## src/rtl/instruction_memory_loader_pkg.sv

```systemverilog
`default_nettype none
// ============================================================================
// Module      : instruction_memory_loader_pkg
// Description : Shared types and constants for the instruction memory loader.
// Revision    : 1.0 - initial release
// ============================================================================
package instruction_memory_loader_pkg;

    localparam int IMEM_ADDR_W = 8;
    localparam int IMEM_DATA_W = 32;
    localparam int MAX_WORDS   = 64;
    localparam int INDEX_W     = 6;

    // Largest count byte that still describes a loadable program
    localparam logic [7:0] MAX_COUNT = 8'(MAX_WORDS);

    typedef enum logic [2:0] {
        ST_IDLE  = 3'd0,
        ST_LOAD  = 3'd1,
        ST_WRITE = 3'd2,
        ST_CHECK = 3'd3,
        ST_DONE  = 3'd4
    } load_state_t;

    // Places one byte into lane idx of a little-endian word
    function automatic logic [IMEM_DATA_W-1:0] insert_byte(
        input logic [IMEM_DATA_W-1:0] word,
        input logic [1:0]             idx,
        input logic [7:0]             data
    );
        logic [IMEM_DATA_W-1:0] result;
        result = word;
        case (idx)
            2'd0:    result[7:0]   = data;
            2'd1:    result[15:8]  = data;
            2'd2:    result[23:16] = data;
            default: result[31:24] = data;
        endcase
        return result;
    endfunction

endpackage
`default_nettype wire

```

## src/rtl/instruction_memory_loader_word_assembler.sv

```systemverilog
`default_nettype none
// ============================================================================
// Module      : imem_word_assembler
// Description : Collects four bytes, least significant first, into a 32-bit
//               instruction word and flags the cycle the fourth byte arrives.
// Revision    : 1.0 - initial release
// ============================================================================
module imem_word_assembler
    import instruction_memory_loader_pkg::*;
(
    input  logic                   clk,
    input  logic                   rst_n,
    input  logic                   clear,
    input  logic                   shift_en,
    input  logic [7:0]             byte_in,
    output logic [IMEM_DATA_W-1:0] word_next,
    output logic                   complete
);

    logic [IMEM_DATA_W-1:0] word_q;
    logic [1:0]             byte_idx;

    // The word including the byte being accepted now, so the writer can
    // register it on the same edge as the fourth byte
    assign word_next = insert_byte(word_q, byte_idx, byte_in);
    assign complete  = shift_en && (byte_idx == 2'd3);

    // Byte lane counter wraps after the fourth byte, ready for the next word
    always_ff @(posedge clk or negedge rst_n) begin
        if (!rst_n) begin
            word_q   <= '0;
            byte_idx <= 2'd0;
        end else if (clear) begin
            word_q   <= '0;
            byte_idx <= 2'd0;
        end else if (shift_en) begin
            word_q   <= word_next;
            byte_idx <= byte_idx + 2'd1;
        end
    end

endmodule
`default_nettype wire

```

## src/rtl/instruction_memory_loader.sv

```systemverilog
`default_nettype none
// ============================================================================
// Module      : instruction_memory_loader
// Description : Receives a framed byte stream (count byte N, then 4*N data
//               bytes LSB first), writes the assembled words to consecutive
//               word addresses of the instruction memory and holds the CPU
//               while the program is incomplete.
//               Optional macro IMEM_LOADER_CHECKSUM_EN adds a trailing XOR
//               checksum byte that is verified before the load completes.
// Revision    : 1.0 - initial release
// ============================================================================
module instruction_memory_loader
    import instruction_memory_loader_pkg::*;
(
    input  logic                   clk,
    input  logic                   rst_n,
    input  logic [7:0]             rx_data,
    input  logic                   rx_valid,
    output logic                   rx_ready,
    output logic [IMEM_ADDR_W-1:0] WA,
    output logic [IMEM_DATA_W-1:0] WD,
    output logic                   WE,
    output logic                   cpu_hold,
    output logic                   done,
    output logic                   err
);

    load_state_t            state;
    logic [7:0]             n_words;
    logic [INDEX_W-1:0]     word_idx;
    logic                   accept;
    logic                   count_accept;
    logic                   load_accept;
    logic                   last_word;
    logic [IMEM_DATA_W-1:0] word_next;
    logic                   word_complete;

    assign accept       = rx_valid && rx_ready;
    assign count_accept = accept && (state == ST_IDLE);
    assign load_accept  = accept && (state == ST_LOAD);
    assign last_word    = (8'(word_idx) == (n_words - 8'd1));

    imem_word_assembler u_assembler (
        .clk       (clk),
        .rst_n     (rst_n),
        .clear     (count_accept),
        .shift_en  (load_accept),
        .byte_in   (rx_data),
        .word_next (word_next),
        .complete  (word_complete)
    );

`ifdef IMEM_LOADER_CHECKSUM_EN
    logic [7:0] csum;

    // Running XOR of the data bytes of the current frame
    always_ff @(posedge clk or negedge rst_n) begin
        if (!rst_n) begin
            csum <= 8'h00;
        end else if (count_accept) begin
            csum <= 8'h00;
        end else if (load_accept) begin
            csum <= csum ^ rx_data;
        end
    end
`endif

    // Frame sequencer; every output is registered so rx_ready/WE/done line
    // up with the state they belong to
    always_ff @(posedge clk or negedge rst_n) begin
        if (!rst_n) begin
            state    <= ST_IDLE;
            rx_ready <= 1'b0;
            WA       <= '0;
            WD       <= '0;
            WE       <= 1'b0;
            cpu_hold <= 1'b0;
            done     <= 1'b0;
            err      <= 1'b0;
            n_words  <= 8'd0;
            word_idx <= '0;
        end else begin
            WE   <= 1'b0;
            done <= 1'b0;
            case (state)
                ST_IDLE: begin
                    rx_ready <= 1'b1;
                    if (accept) begin
                        if (rx_data > MAX_COUNT) begin
                            // Oversize program: flag it and keep waiting
                            err <= 1'b1;
                        end else begin
                            err      <= 1'b0;
                            n_words  <= rx_data;
                            word_idx <= '0;
                            if (rx_data == 8'd0) begin
`ifdef IMEM_LOADER_CHECKSUM_EN
                                state    <= ST_CHECK;
                                cpu_hold <= 1'b1;
`else
                                state    <= ST_DONE;
                                done     <= 1'b1;
                                rx_ready <= 1'b0;
                                cpu_hold <= 1'b0;
`endif
                            end else begin
                                state    <= ST_LOAD;
                                cpu_hold <= 1'b1;
                            end
                        end
                    end
                end

                ST_LOAD: begin
                    rx_ready <= 1'b1;
                    if (word_complete) begin
                        state    <= ST_WRITE;
                        rx_ready <= 1'b0;
                        WE       <= 1'b1;
                        WA       <= {word_idx, 2'b00};
                        WD       <= word_next;
                    end
                end

                ST_WRITE: begin
                    if (last_word) begin
`ifdef IMEM_LOADER_CHECKSUM_EN
                        state    <= ST_CHECK;
                        rx_ready <= 1'b1;
`else
                        state    <= ST_DONE;
                        done     <= 1'b1;
                        rx_ready <= 1'b0;
                        cpu_hold <= 1'b0;
`endif
                    end else begin
                        word_idx <= word_idx + INDEX_W'(1);
                        state    <= ST_LOAD;
                        rx_ready <= 1'b1;
                    end
                end

                ST_CHECK: begin
`ifdef IMEM_LOADER_CHECKSUM_EN
                    rx_ready <= 1'b1;
                    if (accept) begin
                        if (rx_data != csum) begin
                            err <= 1'b1;
                        end
                        state    <= ST_DONE;
                        done     <= 1'b1;
                        rx_ready <= 1'b0;
                        cpu_hold <= 1'b0;
                    end
`else
                    state    <= ST_IDLE;
                    rx_ready <= 1'b1;
`endif
                end

                ST_DONE: begin
                    state    <= ST_IDLE;
                    rx_ready <= 1'b1;
                end

                default: begin
                    state    <= ST_IDLE;
                    rx_ready <= 1'b0;
                    cpu_hold <= 1'b0;
                end
            endcase
        end
    end

endmodule
`default_nettype wire
```

## config.mk

```make
export PLATFORM = ihp-sg13g2
export DESIGN_NAME = instruction_memory_loader
export DESIGN_NICKNAME = d
export VERILOG_FILES = /design/src/rtl/instruction_memory_loader_pkg.sv /design/src/rtl/instruction_memory_loader_word_assembler.sv /design/src/rtl/instruction_memory_loader.sv
export SDC_FILE = /design/constraint.sdc
export NUM_CORES = 1
export LEC_CHECK = 0
export BUFFER_PORTS_ARGS = -buffer_cell sg13g2_buf_2
export CAP_MARGIN = 10
export CORE_MARGIN = 20
export CORE_UTILIZATION = 60
export DETAILED_ROUTE_END_ITERATION = 16
export GPL_TIMING_DRIVEN = 0
export PLACE_DENSITY = 0.84
export SYNTH_ARGS = -nofsm -noshare
export SYNTH_HDL_FRONTEND = slang
export SYNTH_HIERARCHICAL = 1
export SYNTH_SLANG_ARGS = --single-unit
```

## constraint.sdc

```tcl
create_clock -name clk -period 4.19 [get_ports clk]
set_input_delay 0.6285 -clock clk [delete_from_list [all_inputs] [get_ports clk]]
set_output_delay 0.6285 -clock clk [all_outputs]
set_load 0.03 [all_outputs]
```

# Yosys cells after proc, flatten, opt, wreduce, memory -nomap -nowiden
# Cells that the tools add are included.
[op_classes]
addsub = 3
n_lt_le_gt_ge = 1
n_eq_ne = 13
mux = 36
bitwise = 2
reduce_logical = 18
[ops]
columns = ["operator", "n"]
rows = [
  ["$mux W32", 2],
  ["$mux W8", 4],
  ["$mux W6", 3],
  ["$mux W1", 15],
  ["$mux W3", 5],
  ["$pmux W6 S2", 1],
  ["$pmux W3 S3", 1],
  ["$eq A6 B8 Y1", 1],
  ["$gt A8 B7 Y1 const B", 1],
  ["$logic_not A8 Y1", 1],
  ["$ne A2 B2 Y1 const B", 4],
  ["$reduce_and A4 Y1", 2],
  ["$sub A8 B1 Y8 const B", 1],
  ["$add A6 B1 Y6 const B", 1],
  ["$eq A3 B2 Y1 const B", 2],
  ["$reduce_and A3 Y1", 2],
  ["$reduce_or A3 Y1", 2],
  ["$eq A2 B2 Y1 const B", 2],
  ["$logic_and A1 B1 Y1", 4],
  ["$mux W2", 2],
  ["$pmux W1 S4", 1],
  ["$reduce_and A2 Y1", 2],
  ["$reduce_bool A2 Y1", 2],
  ["$eq A3 B1 Y1 const B", 1],
  ["other kinds (10)", 11],
]
[totals]
ff_bits = 94
inputBits = 11
output_inout_bits = 45
wordCells = 85

# Longest topological paths before layout
# Gate-level depths: netlist of the first run.
[depth]
word_depth = 5
ltp_mapped = 11
mapped_depth_nobuf = 8

# Modules after synthesis
# Netlist of the first run, hierarchy kept.
[modules_own_cells]
columns = ["module", "instances", "cells_each", "area_each_um2", "seq_area_each_um2"]
rows = [
  ["instruction_memory_loader", 1, 243, 5083.8, 2939.3],
  ["imem_word_assembler", 1, 172, 3465.5, 1665.6],
]

# Worst setup path before layout of the first run
# No wires, ideal clock.
[synth_timing]
path_kind = "in2reg"
start = "in rx_valid"
end = "reg WA[2]"
setup_time_ns = 0.122
t_arrival_ns = 2.079
required_time_ns = 4.068
path_slack_ns = 1.988
path_stages = 10
path_buffers = 3
path_cell_list = "nand2_1 > nor3_1 > nand3_1 > buf_2 > inv_2 > inv_1 > nor3_1 > buf_1 > buf_2 > mux2_1"
[synth_via]
elab_chain_len = 4
[synth_lines]
columns = ["item", "line", "rtl"]
rows = [
  ["from (decl)", "instruction_memory_loader.sv:18", "input logic rx_valid,"],
  ["$logic_and A1 B1 Y1", "instruction_memory_loader.sv:38", "assign accept = rx_valid && rx_ready;"],
  ["$logic_and A1 B1 Y1", "instruction_memory_loader.sv:40", "assign load_accept = accept && (state == ST_LOAD);"],
  ["net load_accept", "instruction_memory_loader.sv:33", "logic load_accept;"],
  ["$logic_and A1 B1 Y1", "instruction_memory_loader_word_assembler.sv:26", "assign complete = shift_en && (byte_idx == 2'd3);"],
  ["net word_complete", "instruction_memory_loader.sv:36", "logic word_complete;"],
  ["$reduce_and A2 Y1 (no source line)", "-", ""],
  ["to (signal assigned)", "instruction_memory_loader.sv:120", "WA <= {word_idx, 2'b00};"],
  ["to (decl)", "instruction_memory_loader.sv:20", "output logic [IMEM_ADDR_W-1:0] WA,"],
]
# The timed path passes the listed nets, and every way through them passes these cells.
# A chain may end at the register's enable or synchronous reset.

# Final worst setup path of the first run
[layout_timing]
start = "in rx_valid"
end = "reg WD[13]"
[layout_via]
elab_chain_len = 4
[layout_lines]
columns = ["item", "line", "rtl"]
rows = [
  ["$logic_and A1 B1 Y1", "instruction_memory_loader.sv:38", ""],
  ["$logic_and A1 B1 Y1", "instruction_memory_loader.sv:40", ""],
  ["net load_accept", "instruction_memory_loader.sv:33", ""],
  ["$logic_and A1 B1 Y1", "instruction_memory_loader_word_assembler.sv:26", ""],
  ["net word_complete", "instruction_memory_loader.sv:36", ""],
  ["$reduce_and A2 Y1 (no source line)", "-", ""],
  ["to (signal assigned)", "instruction_memory_loader.sv:121", "WD <= word_next;"],
  ["to (decl)", "instruction_memory_loader.sv:21", "output logic [IMEM_DATA_W-1:0] WD,"],
]
# The timed path passes the listed nets, and every way through them passes these cells.

==> impl_summary.txt, run 1 <==
----------------------------------------------------
[Outcome]
  Result of the run ... finished with violations
  Violated checks ... fanout limit

[Global route]
  Initial antenna violation count ... 0
  Global route total overflow ... 0
  All-layer global routing usage ... 0.0872
  Vias in the first global route ... around 3600
  Wire length of the first global-routing pass ... between 20000 and 30000 µm
  Maximum number of pins on one net before global-route repair ... 17

[Die]
  Core region area ... ~13000 µm²
  Total number of placement rows ... 30
  Chip Width ... ~160 µm
  Initial standard-cell utilization of the core ... 0.633
  Die H ... 159 µm
  Die footprint ... ~25000 µm²
  Tap cell instance count ... 0
  Top-level port count ... 56

[Clock tree]
  Total CTS buffers ... 17
  Clk root buf ... sg13g2_buf_4
  Max Buffers Root-to-Sink ... 2
  Cts repair resizes ... 0
  Total number of H-tree levels ... 4
  Cts hold-fix bufs ... 0
  Clock tree from TritonCTS ... done
  CTS clock-pin slew for the worst setup and hold paths ... 0.04 ns
  Post-CTS Repair Setup Buffers ... 0
  Later-pin clock latency in the skew report ... between 0.3 and 0.4 ns
  Number of sinks handled by clock tree synthesis ... 94

[Layout]
  Post-layout instance count excluding filler cells ... 525
  Relative area change from synthesis to final layout ... 13.6%
  Antenna diode count ... 0
  Proportion of layout cells with a drive suffix above 1 ... 0.185
  Post-layout nets ... between 500 and 600
  Post-Layout Inst Area ... a little under 10000 µm²

[Placed design]
  Buffers added on ports ... between 50 and 60
  Total half-perimeter wirelength after legalization and detailed placement ... roughly 12000 µm
  Total placed instance area ... 9310 µm²
  Placer's final routability congestion estimate ... ~0.53
  Total placed cells including tap cells ... just over 500

[STA]
  Slew at the pin closest to its max-slew limit ... roughly 0.44 ns
  Clk_skew ... 0.00876 ns
  Total negative setup slack ... 0 ns
  Min Clock Period, post-route ... 2.79 ns
  Final period utilization ... 0.667
  Setup repair after global routing missed its margin ... false
  Setup-failing EPs final ... 0
  Worst slew slack as a fraction of its limit ... 0.823
  Number of max-slew violations in the final report ... 0
  Count of final hold-check violations ... 0
  Number of max-fanout violations in the final report ... 1
  Maximum frequency from static timing analysis ... ~360 MHz

[Synthesis]
  Share of synthesized area occupied by flip-flops and latches ... 0.539
  Top post-synthesis cells by area ... sg13g2_dfrbpq_1, sg13g2_mux2_1, sg13g2_nor2b_1
  Cell area after synthesis ... 8550 µm²
  Yosys top cell area share ... 0.539
  Count of yosys warnings during synthesis ... 4
  Instance count of the mapped netlist ... about 420
  Cell type with the highest aggregate area in the netlist ... sg13g2_dfrbpq_1
  Mean instance size in the synthesized netlist ... between 20 and 25 µm²
  Count of cell types in the netlist ... 33
  Number of storage elements in the synthesis netlist ... 94

[Drt]
  Average wire per cell in the routed design ... 31.0 µm
  Count of vias placed by the detailed router ... 3551
  Via density per instance ... around 6.8
  Residual DRC ... 0
  Detailed-route wire length ... approximately 16000 µm
  Pre-Repair DR Iteration Count ... 4
  Number of nets still failing antenna checks after routing ... 0
  First-iteration detailed-routing DRC count ... between 200 and 300

[Worst setup path]
  Crit-path leading delay family ... buffers and inverters
  Source of the worst register-to-register timing path ... state[2]$_DFFE_PN0P_
  Largest stage delay on the critical path ... between 0.3 and 0.4 ns
  CP Buf/Inv Count ... 9
  Data required time at the worst endpoint ... 4.42 ns
  Endpoint of the most critical register-to-register path ... WD[13]$_DFFE_PN0P_
  Series of cell instances along the critical path ... buf_2, nand2_1, nor3_1, nand3_1, buf_2, buf_1, inv_2, inv_1, nor3_1, buf_1, buf_1, buf_2, buf_1, mux2_1
  Critical path's slowest cell ... sg13g2_nor3_1
  R2r worst-path depth ... 14
  Element type at the critical path end ... flip-flop
  Worst Setup Start Kind ... input port
  Reg-to-reg setup timing slack ... around 1.4 ns
  Arrival time at the worst endpoint ... a little over 3 ns
  Crit path max fanout ... 8
  Crit-path most repeated cell ... sg13g2_buf_1
  Path type of the worst setup path ... input port to flip-flop

[Power and ir drop]
  Pwr/cell area ... between 300 and 400 nW/µm²
  Leakage dissipation ... 309 nW
  Design Power ... 3.50 mW
  Maximum vdd ir drop ... between 5 and 6 mV

[Worst hold path]
  Destination of the worst hold path ... n_words[7]$_DFFE_PN0P_
  Hold path startpoint ... n_words[7]$_DFFE_PN0P_
  Number of instances on the worst hold path ... 1
  Worst hold path type ... flip-flop to flip-flop

[Flow run]
  Count of max-cap constraint violations ... 0

----------------------------------------------------
-- cells in the final DEF (no fill, tap or decap), types with 9 or more instances in the layout --
master / instances
sg13g2_buf_8: 20
sg13g2_a21oi_1: 14
sg13g2_nand2_1: 28
sg13g2_nor2_1: 9
sg13g2_mux2_1: 95
sg13g2_nor3_1: 11
sg13g2_buf_2: 58
sg13g2_nor2b_1: 38
sg13g2_dfrbpq_1: 94
sg13g2_nand3_1: 15
sg13g2_buf_1: 48
sg13g2_o21ai_1: 11
sg13g2_nand2b_1: 12
sg13g2_inv_1: 10
-- registers in the layout, summed over array words and instances (netlist names) --
signal and cells:
done 1, rx_ready 1, u_assembler/word_q 32, state 3, WA 6, word_idx 6
WE 1, WD 32, u_assembler/byte_idx 2, n_words 8, err 1, cpu_hold 1
-- layer usage --
layer / vias to the layer above / wire length (µm) / track usage
Metal3: 168 / 6700 / 0.126
Metal2: 1643 / 8510 / 0.234
Metal5: - / 0 / 0
Metal4: 0 / 1040 / 0.00196
Metal1: 1740 / - / -
-- report_power, final --
group | internal [mW] | switching (mW)
registers | 1.71 | 0.151
logic | 0.575 | 0.560
clock network | 0.290 | 0.215
-- worst max path at each step --
| stage | startpoint | to | slack, ns | depth (start not counted) |
|---|---|---|---|---|
| after floorplan | rx_valid | WA[2]$_DFFE_PN0P_ | 1.99 | 10 |
| after global placement | rx_valid | WD[11]$_DFFE_PN0P_ | 1.50 | 11 |
| after detailed placement | rx_valid | WD[10]$_DFFE_PN0P_ | 1.08 | 14 |
| after CTS | rx_valid | WD[11]$_DFFE_PN0P_ | 1.41 | 14 |
| after global routing | state[2]$_DFFE_PN0P_ | WA[4]$_DFFE_PN0P_ | 1.22 | 14 |
| final | rx_valid | WD[13]$_DFFE_PN0P_ | 1.40 | 14 |
-- kinds of logic (layout without fill, tap and decap cells) --
family	count (synthesis)	in the layout	synth area share
xor gates and xnor gates	3	3	0.00509
buffers and inverters	33	142	0.0384
AOI/OAI and AO/OA	34	34	0.0397
and+or+nand+nor	147	147	0.157
muxes	103	103	0.220
DFF	94	94	0.539
other	1	2	0.000849
-- cell type report --
cell class / instances / area [µm²]
timing repair buffer: 90 / 749
tie: 2 / 14.5
clock inverter: 2 / 10.9
multi-input combinational: 287 / 3610
sequential: 94 / 4600
fill: 567 / 3790
clock buffer: 17 / 392
inverter: 9 / 50.8
buffer: 24 / 278
-- cells in the mapped netlist, drive strengths merged --
cell type and count:
nand4 5, xnor2 2, nor3 11, inv 9, buf 24, nor2b 38, and3 1, nand2 30
nor4 4, tielo 1, nand2b 12, xor2 1, o21ai 11, and2 8, or2 5, a21o 2
a21oi 14, mux2 103, dfrbpq 94, or3 3, nand3b 5, nand3 15, nor2 10, a221oi 3
a22oi 4
-- stage by stage --
| step | hold WS [ns] | utilization | setup slack (ns) |
|---|---|---|---|
| 2_1_floorplan | 0.254 | - | 1.99 |
| 4_1_cts | 0.280 | 0.719 | 1.41 |
| 3_3_place_gp | 0.269 | 0.669 | 1.50 |
| 6_report | 0.274 | 0.719 | 1.40 |
| 3_5_place_dp | 0.270 | 0.689 | 1.08 |
| 5_1_grt | 0.293 | 0.719 | 1.22 |
No activity file was read; power rests on OpenSTA's default activity.
==> inputs of run 2 (changes only) <==
ABC_AREA = 1   (was default)
CORE_UTILIZATION = 52   (was 60)
PLACE_DENSITY = 0.77   (was 0.84)
clock period = 2.5 ns   (was 4.19 ns; I/O delays follow)
==> impl_summary.txt, run 2 <==
----------------------------------------------------
[Synthesis]
  Most used standard cell by instance count after synthesis ... sg13g2_nand2_1
  Combinational family with the most area after synthesis ... simple AND/OR/NAND/NOR gates
  Cell area after synthesis ... 8450 µm² (-1.2%)
  Area share of and/or/nand/nor cells after synthesis ... 0.276 (+0.118)
  XOR/XNOR share of the synthesized area ... 0.0155 (+0.0104)
  Count of cell types in the netlist ... 28 (-15%)
  Number of storage elements in the synthesis netlist ... 94 (unchanged)
  Most used flip-flop cell after synthesis ... sg13g2_dfrbpq_1
  Multiplexer fraction of the synthesized cell area ... 0.0752 (-0.145)
  Top post-synthesis cells by area ... sg13g2_dfrbpq_1, sg13g2_nand2_1, sg13g2_mux2_1
  Cell type with the highest aggregate area in the netlist ... sg13g2_dfrbpq_1
  Post-synthesis compound-gate area fraction ... 0.0275 (-0.0122)
  Mean instance size in the synthesized netlist ... 16.3 µm² (-21%)
  Share of synthesized area occupied by flip-flops and latches ... 0.545 (+0.00635)
  Yosys top cell area share ... 0.545 (+0.00635)
  List of most frequent post-synthesis cells ... sg13g2_nand2_1, sg13g2_dfrbpq_1, sg13g2_nand3_1
  Count of yosys warnings during synthesis ... 4 (unchanged)
  Instance count of the mapped netlist ... 519 (+25%)

[STA]
  Final period utilization ... 0.755
  Setup repair after global routing missed its margin ... false
  Count of final hold-check violations ... 0 (unchanged)
  Total negative setup slack ... 0 ns (unchanged)
  Slew at the pin closest to its max-slew limit ... 0.283 ns (-0.160 ns)
  Number of max-slew violations in the final report ... 0 (unchanged)
  Clk_skew ... 0.00525 ns (-0.00351 ns)
  Worst slack on hold paths ... 0.262 ns (-0.0121 ns)
  Min Clock Period, post-route ... between 1.5 and 2 ns
  Number of max-fanout violations in the final report ... 1 (unchanged)
  Setup-failing EPs final ... 0 (unchanged)
  Maximum frequency from static timing analysis ... ~530 MHz
  Worst slew slack as a fraction of its limit ... 0.887 (+0.0640)

[Layout]
  Most common library cell in the layout ignoring fill and taps ... sg13g2_nand2_1
  Post-layout nets ... 637 (+19%)
  Post-layout instance count excluding filler cells ... 626 (+19%)
  Proportion of layout cells with a drive suffix above 1 ... 0.165 (-0.0202)
  Antenna diode count ... 0 (unchanged)
  Biggest regs ... WD x32, u_assembler/word_q x32, n_words x8
  Relative area change from synthesis to final layout ... 13.5% (about the same)
  Most used cells in the layout excluding fill and tap cells ... sg13g2_nand2_1, sg13g2_dfrbpq_1, sg13g2_buf_2, sg13g2_nand3_1, sg13g2_inv_1

[Die]
  Initial standard-cell utilization of the core ... 0.533 (-0.101)
  Die H ... 167 µm (+5.1%)
  Die footprint ... 28000 µm² (+10%)
  Total number of placement rows ... 33 (+10%)
  Core region area ... 15900 µm² (+18%)
  Chip Width ... 167 µm (+5.1%)
  Top-level port count ... 56 (unchanged)
  Tap cell instance count ... 0 (unchanged)

[Worst setup path]
  Critical path's slowest cell ... sg13g2_buf_1
  CP Buf/Inv Count ... 6 (-3)
  Series of cell instances along the critical path ... inv_1, nor2_1, nand2_1, nor2_1, inv_1, nor2_1, inv_1, nor2_1, buf_1, buf_2, buf_1, mux2_1
  Data required time at the worst endpoint ... 2.73 ns (-1.69 ns)
  Path type of the worst setup path ... flip-flop to flip-flop
  Largest stage delay on the critical path ... 0.27 ns (-0.11 ns)
  Crit path max fanout ... 8 (unchanged)
  Crit-path leading delay family ... buffers and inverters
  Element type at the critical path end ... flip-flop
  Crit-path most repeated cell ... sg13g2_nor2_1
  Worst Setup Start Kind ... flip-flop
  Arrival time at the worst endpoint ... 2.11 ns (-0.91 ns)

[Power and ir drop]
  Sequential share of power ... 0.555 (+0.023)
  Pwr/cell area ... 481 nW/µm² (+33%)
  Switching pwr ... 1.22 mW (+32%)
  Internal Power ... 3.39 mW (+31%)
  Maximum vdd ir drop ... 6.37 mV (+9.4%)
  Fraction of power consumed by combinational cells ... 0.261 (-0.063)
  Clock Power Share ... 0.185 (+0.041)
  Design Power ... 4.61 mW (+32%)
  Leakage dissipation ... 441 nW (+43%)
  Switching Share ... 0.264 (+0.000335)

[Drt]
  Average wire per cell in the routed design ... 24.7 µm (-20%)
  Number of nets still failing antenna checks after routing ... 0 (unchanged)
  Count of vias placed by the detailed router ... 3745 (+5.5%)
  Residual DRC ... 0 (unchanged)
  Via density per instance ... 5.98 (-12%)
  Detailed-route wire length ... 15500 µm (-4.7%)
  First-iteration detailed-routing DRC count ... 229 (-17%)
  Pre-Repair DR Iteration Count ... 4 (unchanged)

[Placed design]
  Total placed cells including tap cells ... 607 (+20%)
  Buffers added on ports ... 53 (unchanged)
  Total half-perimeter wirelength after legalization and detailed placement ... 11900 µm (-2.4%)
  Placer's final routability congestion estimate ... 0.510 (-3.5%)

[Global route]
  Vias in the first global route ... 3867 (+8.6%)
  Maximum number of pins on one net before global-route repair ... 17 (unchanged)
  All-layer global routing usage ... 0.0758 (-0.0114)
  Global route total overflow ... 0 (unchanged)
  Wire length of the first global-routing pass ... 24600 µm (-2.6%)
  Initial antenna violation count ... 0 (unchanged)

[Clock tree]
  Later-pin clock latency in the skew report ... 0.34 ns (about the same)
  Post-CTS Repair Setup Buffers ... 0 (unchanged)
  Clock tree from TritonCTS ... done
  Total CTS buffers ... 17 (unchanged)
  Clk root buf ... sg13g2_buf_4
  CTS clock-pin slew for the worst setup and hold paths ... 0.04 ns (about the same)
  Cts hold-fix bufs ... 0 (unchanged)
  Total number of H-tree levels ... 4 (unchanged)
  Number of sinks handled by clock tree synthesis ... 94 (unchanged)
  Cts repair resizes ... 0 (unchanged)
  Max Buffers Root-to-Sink ... 2 (unchanged)

[Outcome]
  Violated checks ... fanout limit
  Result of the run ... finished with violations

[Worst hold path]
  Worst hold path type ... input port to flip-flop

[Flow run]
  Count of max-cap constraint violations ... 0 (unchanged)

----------------------------------------------------
-- run 2: changes by cell type after synthesis, moves of 7 or more --
cell / change
sg13g2_nor2_1: +14
sg13g2_nor3_1: -11
sg13g2_inv_1: +36
sg13g2_mux2_2: -8
sg13g2_nor2b_1: -38
sg13g2_nand3_1: +33
sg13g2_and2_1: +9
sg13g2_nand2_2: +7
sg13g2_mux2_1: -60
sg13g2_nand2_1: +141
-- run 2: area by class of cell --
type	instances	area [µm²]
clock inverter	2	10.9
timing repair buffer	87	728
buffer	18	236
inverter	47	276
clock buffer	17	392
sequential	94	4600
fill	851	6280
multi-input combinational	359	3330
tie	2	14.5
-- run 2: metrics by stage --
| step | util | instance area, µm² | setup slack (ns) |
|---|---|---|---|
| final | 0.604 | 9590 | 0.613 |
| after global routing | 0.604 | 9590 | 0.435 |
| after CTS | 0.604 | 9590 | 0.626 |
| after detailed placement | 0.579 | 9180 | 0.554 |
| after global placement | 0.563 | 8940 | 0.740 |
| after floorplan | - | 8460 | 1.09 |
-- run 2: metal layers --
layer | track usage | wire (µm) | vias up | part of all wire
Metal5 | 0 | 0 | - | 0
Metal4 | 0 | 372 | 0 | 0.024
Metal3 | 0.116 | 6690 | 74 | 0.43
Metal2 | 0.197 | 8430 | 1743 | 0.54
Metal1 | - | - | 1928 | -
-- run 2: path summary, 6_finish.rpt --
kind	startpoint	to	slack [ns]	depth (start not counted)
worst min register to register	n_words[7]$_DFFE_PN0P_	n_words[7]$_DFFE_PN0P_	0.28	2
worst max-delay path	state[0]$_DFFE_PN0P_	WD[13]$_DFFE_PN0P_	0.61	12
worst max register to register	state[0]$_DFFE_PN0P_	WD[13]$_DFFE_PN0P_	0.61	12
worst min-delay path	rx_data[5]	n_words[5]$_DFFE_PN0P_	0.26	3
max in group asynchronous	rst_n	WD[12]$_DFFE_PN0P_	1.58	4
min in group asynchronous	rst_n	u_assembler/word_q[30]$_DFFE_PN0P_	0.50	3
-- run 2: cell families (layout without fill, tap and decap cells) --
group,after synthesis,after routing
multiplexers,35,35
other,1,2
buffers and inverters,65,171
XOR/XNOR,9,9
AND/OR/NAND/NOR,290,290
AO/OA/AOI/OAI,25,25
flip-flops,94,94
-- run 2: tightest hold or removal path: stages --
cell	delay [ns]
sg13g2_buf_2	0.10
sg13g2_nand2_1	0.06
sg13g2_o21ai_1	0.04
-- run 2: power groups by stage --
stage          registers [mW]  logic (mW)  clock network [mW]
6_report                 2.56        1.20               0.851
3_5_place_dp             2.58        1.20                   0
3_3_place_gp             2.57        1.12                   0
5_1_grt                  2.57        1.32               0.919
2_1_floorplan            2.64       0.773                   0
4_1_cts                  2.56        1.20               0.865
==> inputs of run 3 (changes only) <==
clock period = 1.7 ns   (was 2.5 ns; I/O delays follow)
==> impl_summary.txt, run 3 (synthesis results as in run 2) <==
----------------------------------------------------
[Outcome]
  Result of the run ... finished with violations
  Violated checks ... fanout limit

[Die]
  Die footprint ... 28000 µm² (unchanged)
  Total number of placement rows ... 33 (unchanged)
  Tap cell instance count ... 0 (unchanged)
  Initial standard-cell utilization of the core ... 0.533 (unchanged)
  Chip Width ... 167 µm (unchanged)
  Core region area ... 15900 µm² (unchanged)
  Top-level port count ... 56 (unchanged)
  Die H ... 167 µm (unchanged)

[Worst setup path]
  R2r worst-path depth ... 12 (unchanged)
  Last element of the critical path ... WD[1]$_DFFE_PN0P_
  Element type at the critical path end ... flip-flop
  Reg-to-reg setup timing slack ... 0.16 ns (-0.46 ns)
  Data required time at the worst endpoint ... 1.92 ns (-0.81 ns)
  Source of the worst register-to-register timing path ... state[0]$_DFFE_PN0P_
  Crit path max fanout ... 8 (unchanged)
  Worst setup startpoint ... state[0]$_DFFE_PN0P_
  Endpoint of the most critical register-to-register path ... WD[1]$_DFFE_PN0P_
  Arrival time at the worst endpoint ... 1.76 ns (-0.35 ns)
  Worst Setup Start Kind ... flip-flop
  Path type of the worst setup path ... flip-flop to flip-flop

[Drt]
  Via density per instance ... 5.97 (-0.21%)
  Residual DRC ... 0 (unchanged)
  Pre-Repair DR Iteration Count ... 4 (unchanged)
  Count of vias placed by the detailed router ... 3737 (-0.21%)
  Number of nets still failing antenna checks after routing ... 0 (unchanged)
  First-iteration detailed-routing DRC count ... 237 (+3.5%)
  Average wire per cell in the routed design ... 24.7 µm (-0.22%)
  Detailed-route wire length ... 15500 µm (-0.22%)

[Power and ir drop]
  Maximum vdd ir drop ... 9.33 mV (+47%)
  Pwr/cell area ... 704 nW/µm² (+46%)
  Leakage dissipation ... 440 nW (about the same)

[Global route]
  All-layer global routing usage ... 0.0760 (+0.000141)
  Wire length of the first global-routing pass ... 24600 µm (+0.23%)
  Global route total overflow ... 0 (unchanged)
  Initial antenna violation count ... 0 (unchanged)
  Maximum number of pins on one net before global-route repair ... 17 (unchanged)
  Vias in the first global route ... 3868 (+0.026%)

[STA]
  Number of max-slew violations in the final report ... 0 (unchanged)
  Count of final hold-check violations ... 0 (unchanged)
  Final setup slack of the worst path ... 0.156 ns (-0.457 ns)
  Final period utilization ... 0.908 (+0.153)
  Min Clock Period, post-route ... 1.54 ns (-0.343 ns)
  Clk_skew ... 0.00542 ns (+0.000169 ns)
  Worst slack on hold paths ... 0.136 ns (-0.126 ns)
  Maximum frequency from static timing analysis ... 648 MHz (+22%)
  Setup-failing EPs final ... 0 (unchanged)
  Worst slew slack as a fraction of its limit ... 0.903 (+0.0154)
  Number of max-fanout violations in the final report ... 1 (unchanged)
  Slew at the pin closest to its max-slew limit ... 0.244 ns (-0.0387 ns)
  Setup repair after global routing missed its margin ... false

[Flow run]
  Count of max-cap constraint violations ... 0 (unchanged)

[Clock tree]
  Clock tree from TritonCTS ... done
  Total number of H-tree levels ... 4 (unchanged)
  Max Buffers Root-to-Sink ... 2 (unchanged)
  CTS clock-pin slew for the worst setup and hold paths ... 0.04 ns (about the same)
  Clk root buf ... sg13g2_buf_4
  Cts repair resizes ... 3 (+3)
  Later-pin clock latency in the skew report ... 0.34 ns (about the same)
  Post-CTS Repair Setup Buffers ... 0 (unchanged)
  Total CTS buffers ... 17 (unchanged)
  Cts hold-fix bufs ... 0 (unchanged)
  Number of sinks handled by clock tree synthesis ... 94 (unchanged)

[Layout]
  Relative area change from synthesis to final layout ... 14.0%
  Biggest regs ... WD x32, u_assembler/word_q x32, n_words x8
  Antenna diode count ... 0 (unchanged)
  Reg area ... 4600 µm² (unchanged)
  Most common library cell in the layout ignoring fill and taps ... sg13g2_nand2_1
  Proportion of layout cells with a drive suffix above 1 ... 0.174 (+0.00958)
  Post-layout nets ... 637 (unchanged)
  Area used by multi-input combinational logic ... 3330 µm² (+0.11%)
  Layout filler cell count ... 846 (-0.59%)
  Most used cells in the layout excluding fill and tap cells ... sg13g2_nand2_1, sg13g2_dfrbpq_1, sg13g2_buf_2, sg13g2_nand3_1, sg13g2_inv_1

[Worst hold path]
  Worst hold path type ... input port to flip-flop
  Number of instances on the worst hold path ... 3 (unchanged)

[Placed design]
  Buffers added on ports ... 53 (unchanged)
  Setup slack after placement ... -0.164 ns (-0.718 ns)
  Placer's final routability congestion estimate ... 0.510 (unchanged)
  Total half-perimeter wirelength after legalization and detailed placement ... 11900 µm (unchanged)

----------------------------------------------------
-- run 3: cell count changes in the layout (fill, tap and decap cells not counted) --
| cell | previous run | this run |
|---|---|---|
| sg13g2_buf_1 | 40 | 35 |
| sg13g2_buf_2 | 58 | 59 |
| sg13g2_nand2_1 | 169 | 168 |
| sg13g2_buf_8 | 21 | 22 |
| sg13g2_buf_4 | 3 | 6 |
| sg13g2_nand2_2 | 9 | 10 |
-- run 3: layout make-up --
class,instances,share of cell area
clock inverters,2,0.00113
inverters,47,0.0286
flip-flops and latches,94,0.478
repair buffers,87,0.0789
plain buffers,18,0.0252
clock buffers,17,0.0407
multi-input cells,359,0.346
tie cells,2,0.00151
-- run 3: stage by stage --
| step | area [µm²] | TNS [ns] | std cells | utilization | power, mW |
|---|---|---|---|---|---|
| floorplan | 8460 | 0 | 520 | - | 5.02 |
| global placement | 8940 | 0 | 573 | 0.563 | 5.43 |
| detailed placement | 9180 | -2.49 | 607 | 0.579 | 5.55 |
| CTS | 9590 | 0 | 626 | 0.605 | 6.80 |
| global route | 9630 | 0 | 626 | 0.607 | 7.08 |
| finish | 9630 | 0 | 626 | 0.607 | 6.78 |
-- run 3: worst min-delay path by stage --
stage                            from                endpoint  slack (ns)
6_report                   rx_data[5]  n_words[5]$_DFFE_PN0P_        0.14
5_1_grt                    rx_data[5]  n_words[5]$_DFFE_PN0P_        0.13
4_1_cts                    rx_data[5]  n_words[5]$_DFFE_PN0P_        0.14
3_5_place_dp   n_words[7]$_DFFE_PN0P_  n_words[7]$_DFFE_PN0P_        0.27
3_3_place_gp   n_words[7]$_DFFE_PN0P_  n_words[7]$_DFFE_PN0P_        0.27
2_1_floorplan  n_words[7]$_DFFE_PN0P_  n_words[7]$_DFFE_PN0P_        0.25
-- run 3: report_power, final --
group | internal [mW] | switching [mW] | total, mW
registers | 3.60 | 0.164 | 3.76
clock network | 0.714 | 0.540 | 1.25
logic | 0.678 | 1.09 | 1.77
total | 4.99 | 1.79 | 6.78
-- run 3: metal layers --
| metal | up-vias | part of all wire | wire length (µm) | global-route usage |
|---|---|---|---|---|
| Metal1 | 1927 | - | - | - |
| Metal2 | 1730 | 0.53 | 8250 | 0.197 |
| Metal3 | 80 | 0.44 | 6730 | 0.116 |
| Metal4 | 0 | 0.031 | 476 | 0 |
| Metal5 | - | 0 | 0 | 0 |
-- run 3: worst max-delay path, cell delays in order, from the launching register on --
cell,delay [ns]
sg13g2_dfrbpq_1,0.19
sg13g2_inv_1,0.04
sg13g2_nor2_1,0.10
sg13g2_nand2_2,0.10
sg13g2_nor2_1,0.12
sg13g2_inv_1,0.07
sg13g2_nor2_1,0.07
sg13g2_inv_1,0.06
sg13g2_nor2_1,0.09
sg13g2_buf_4,0.15
sg13g2_buf_2,0.11
sg13g2_buf_4,0.13
sg13g2_mux2_1,0.18
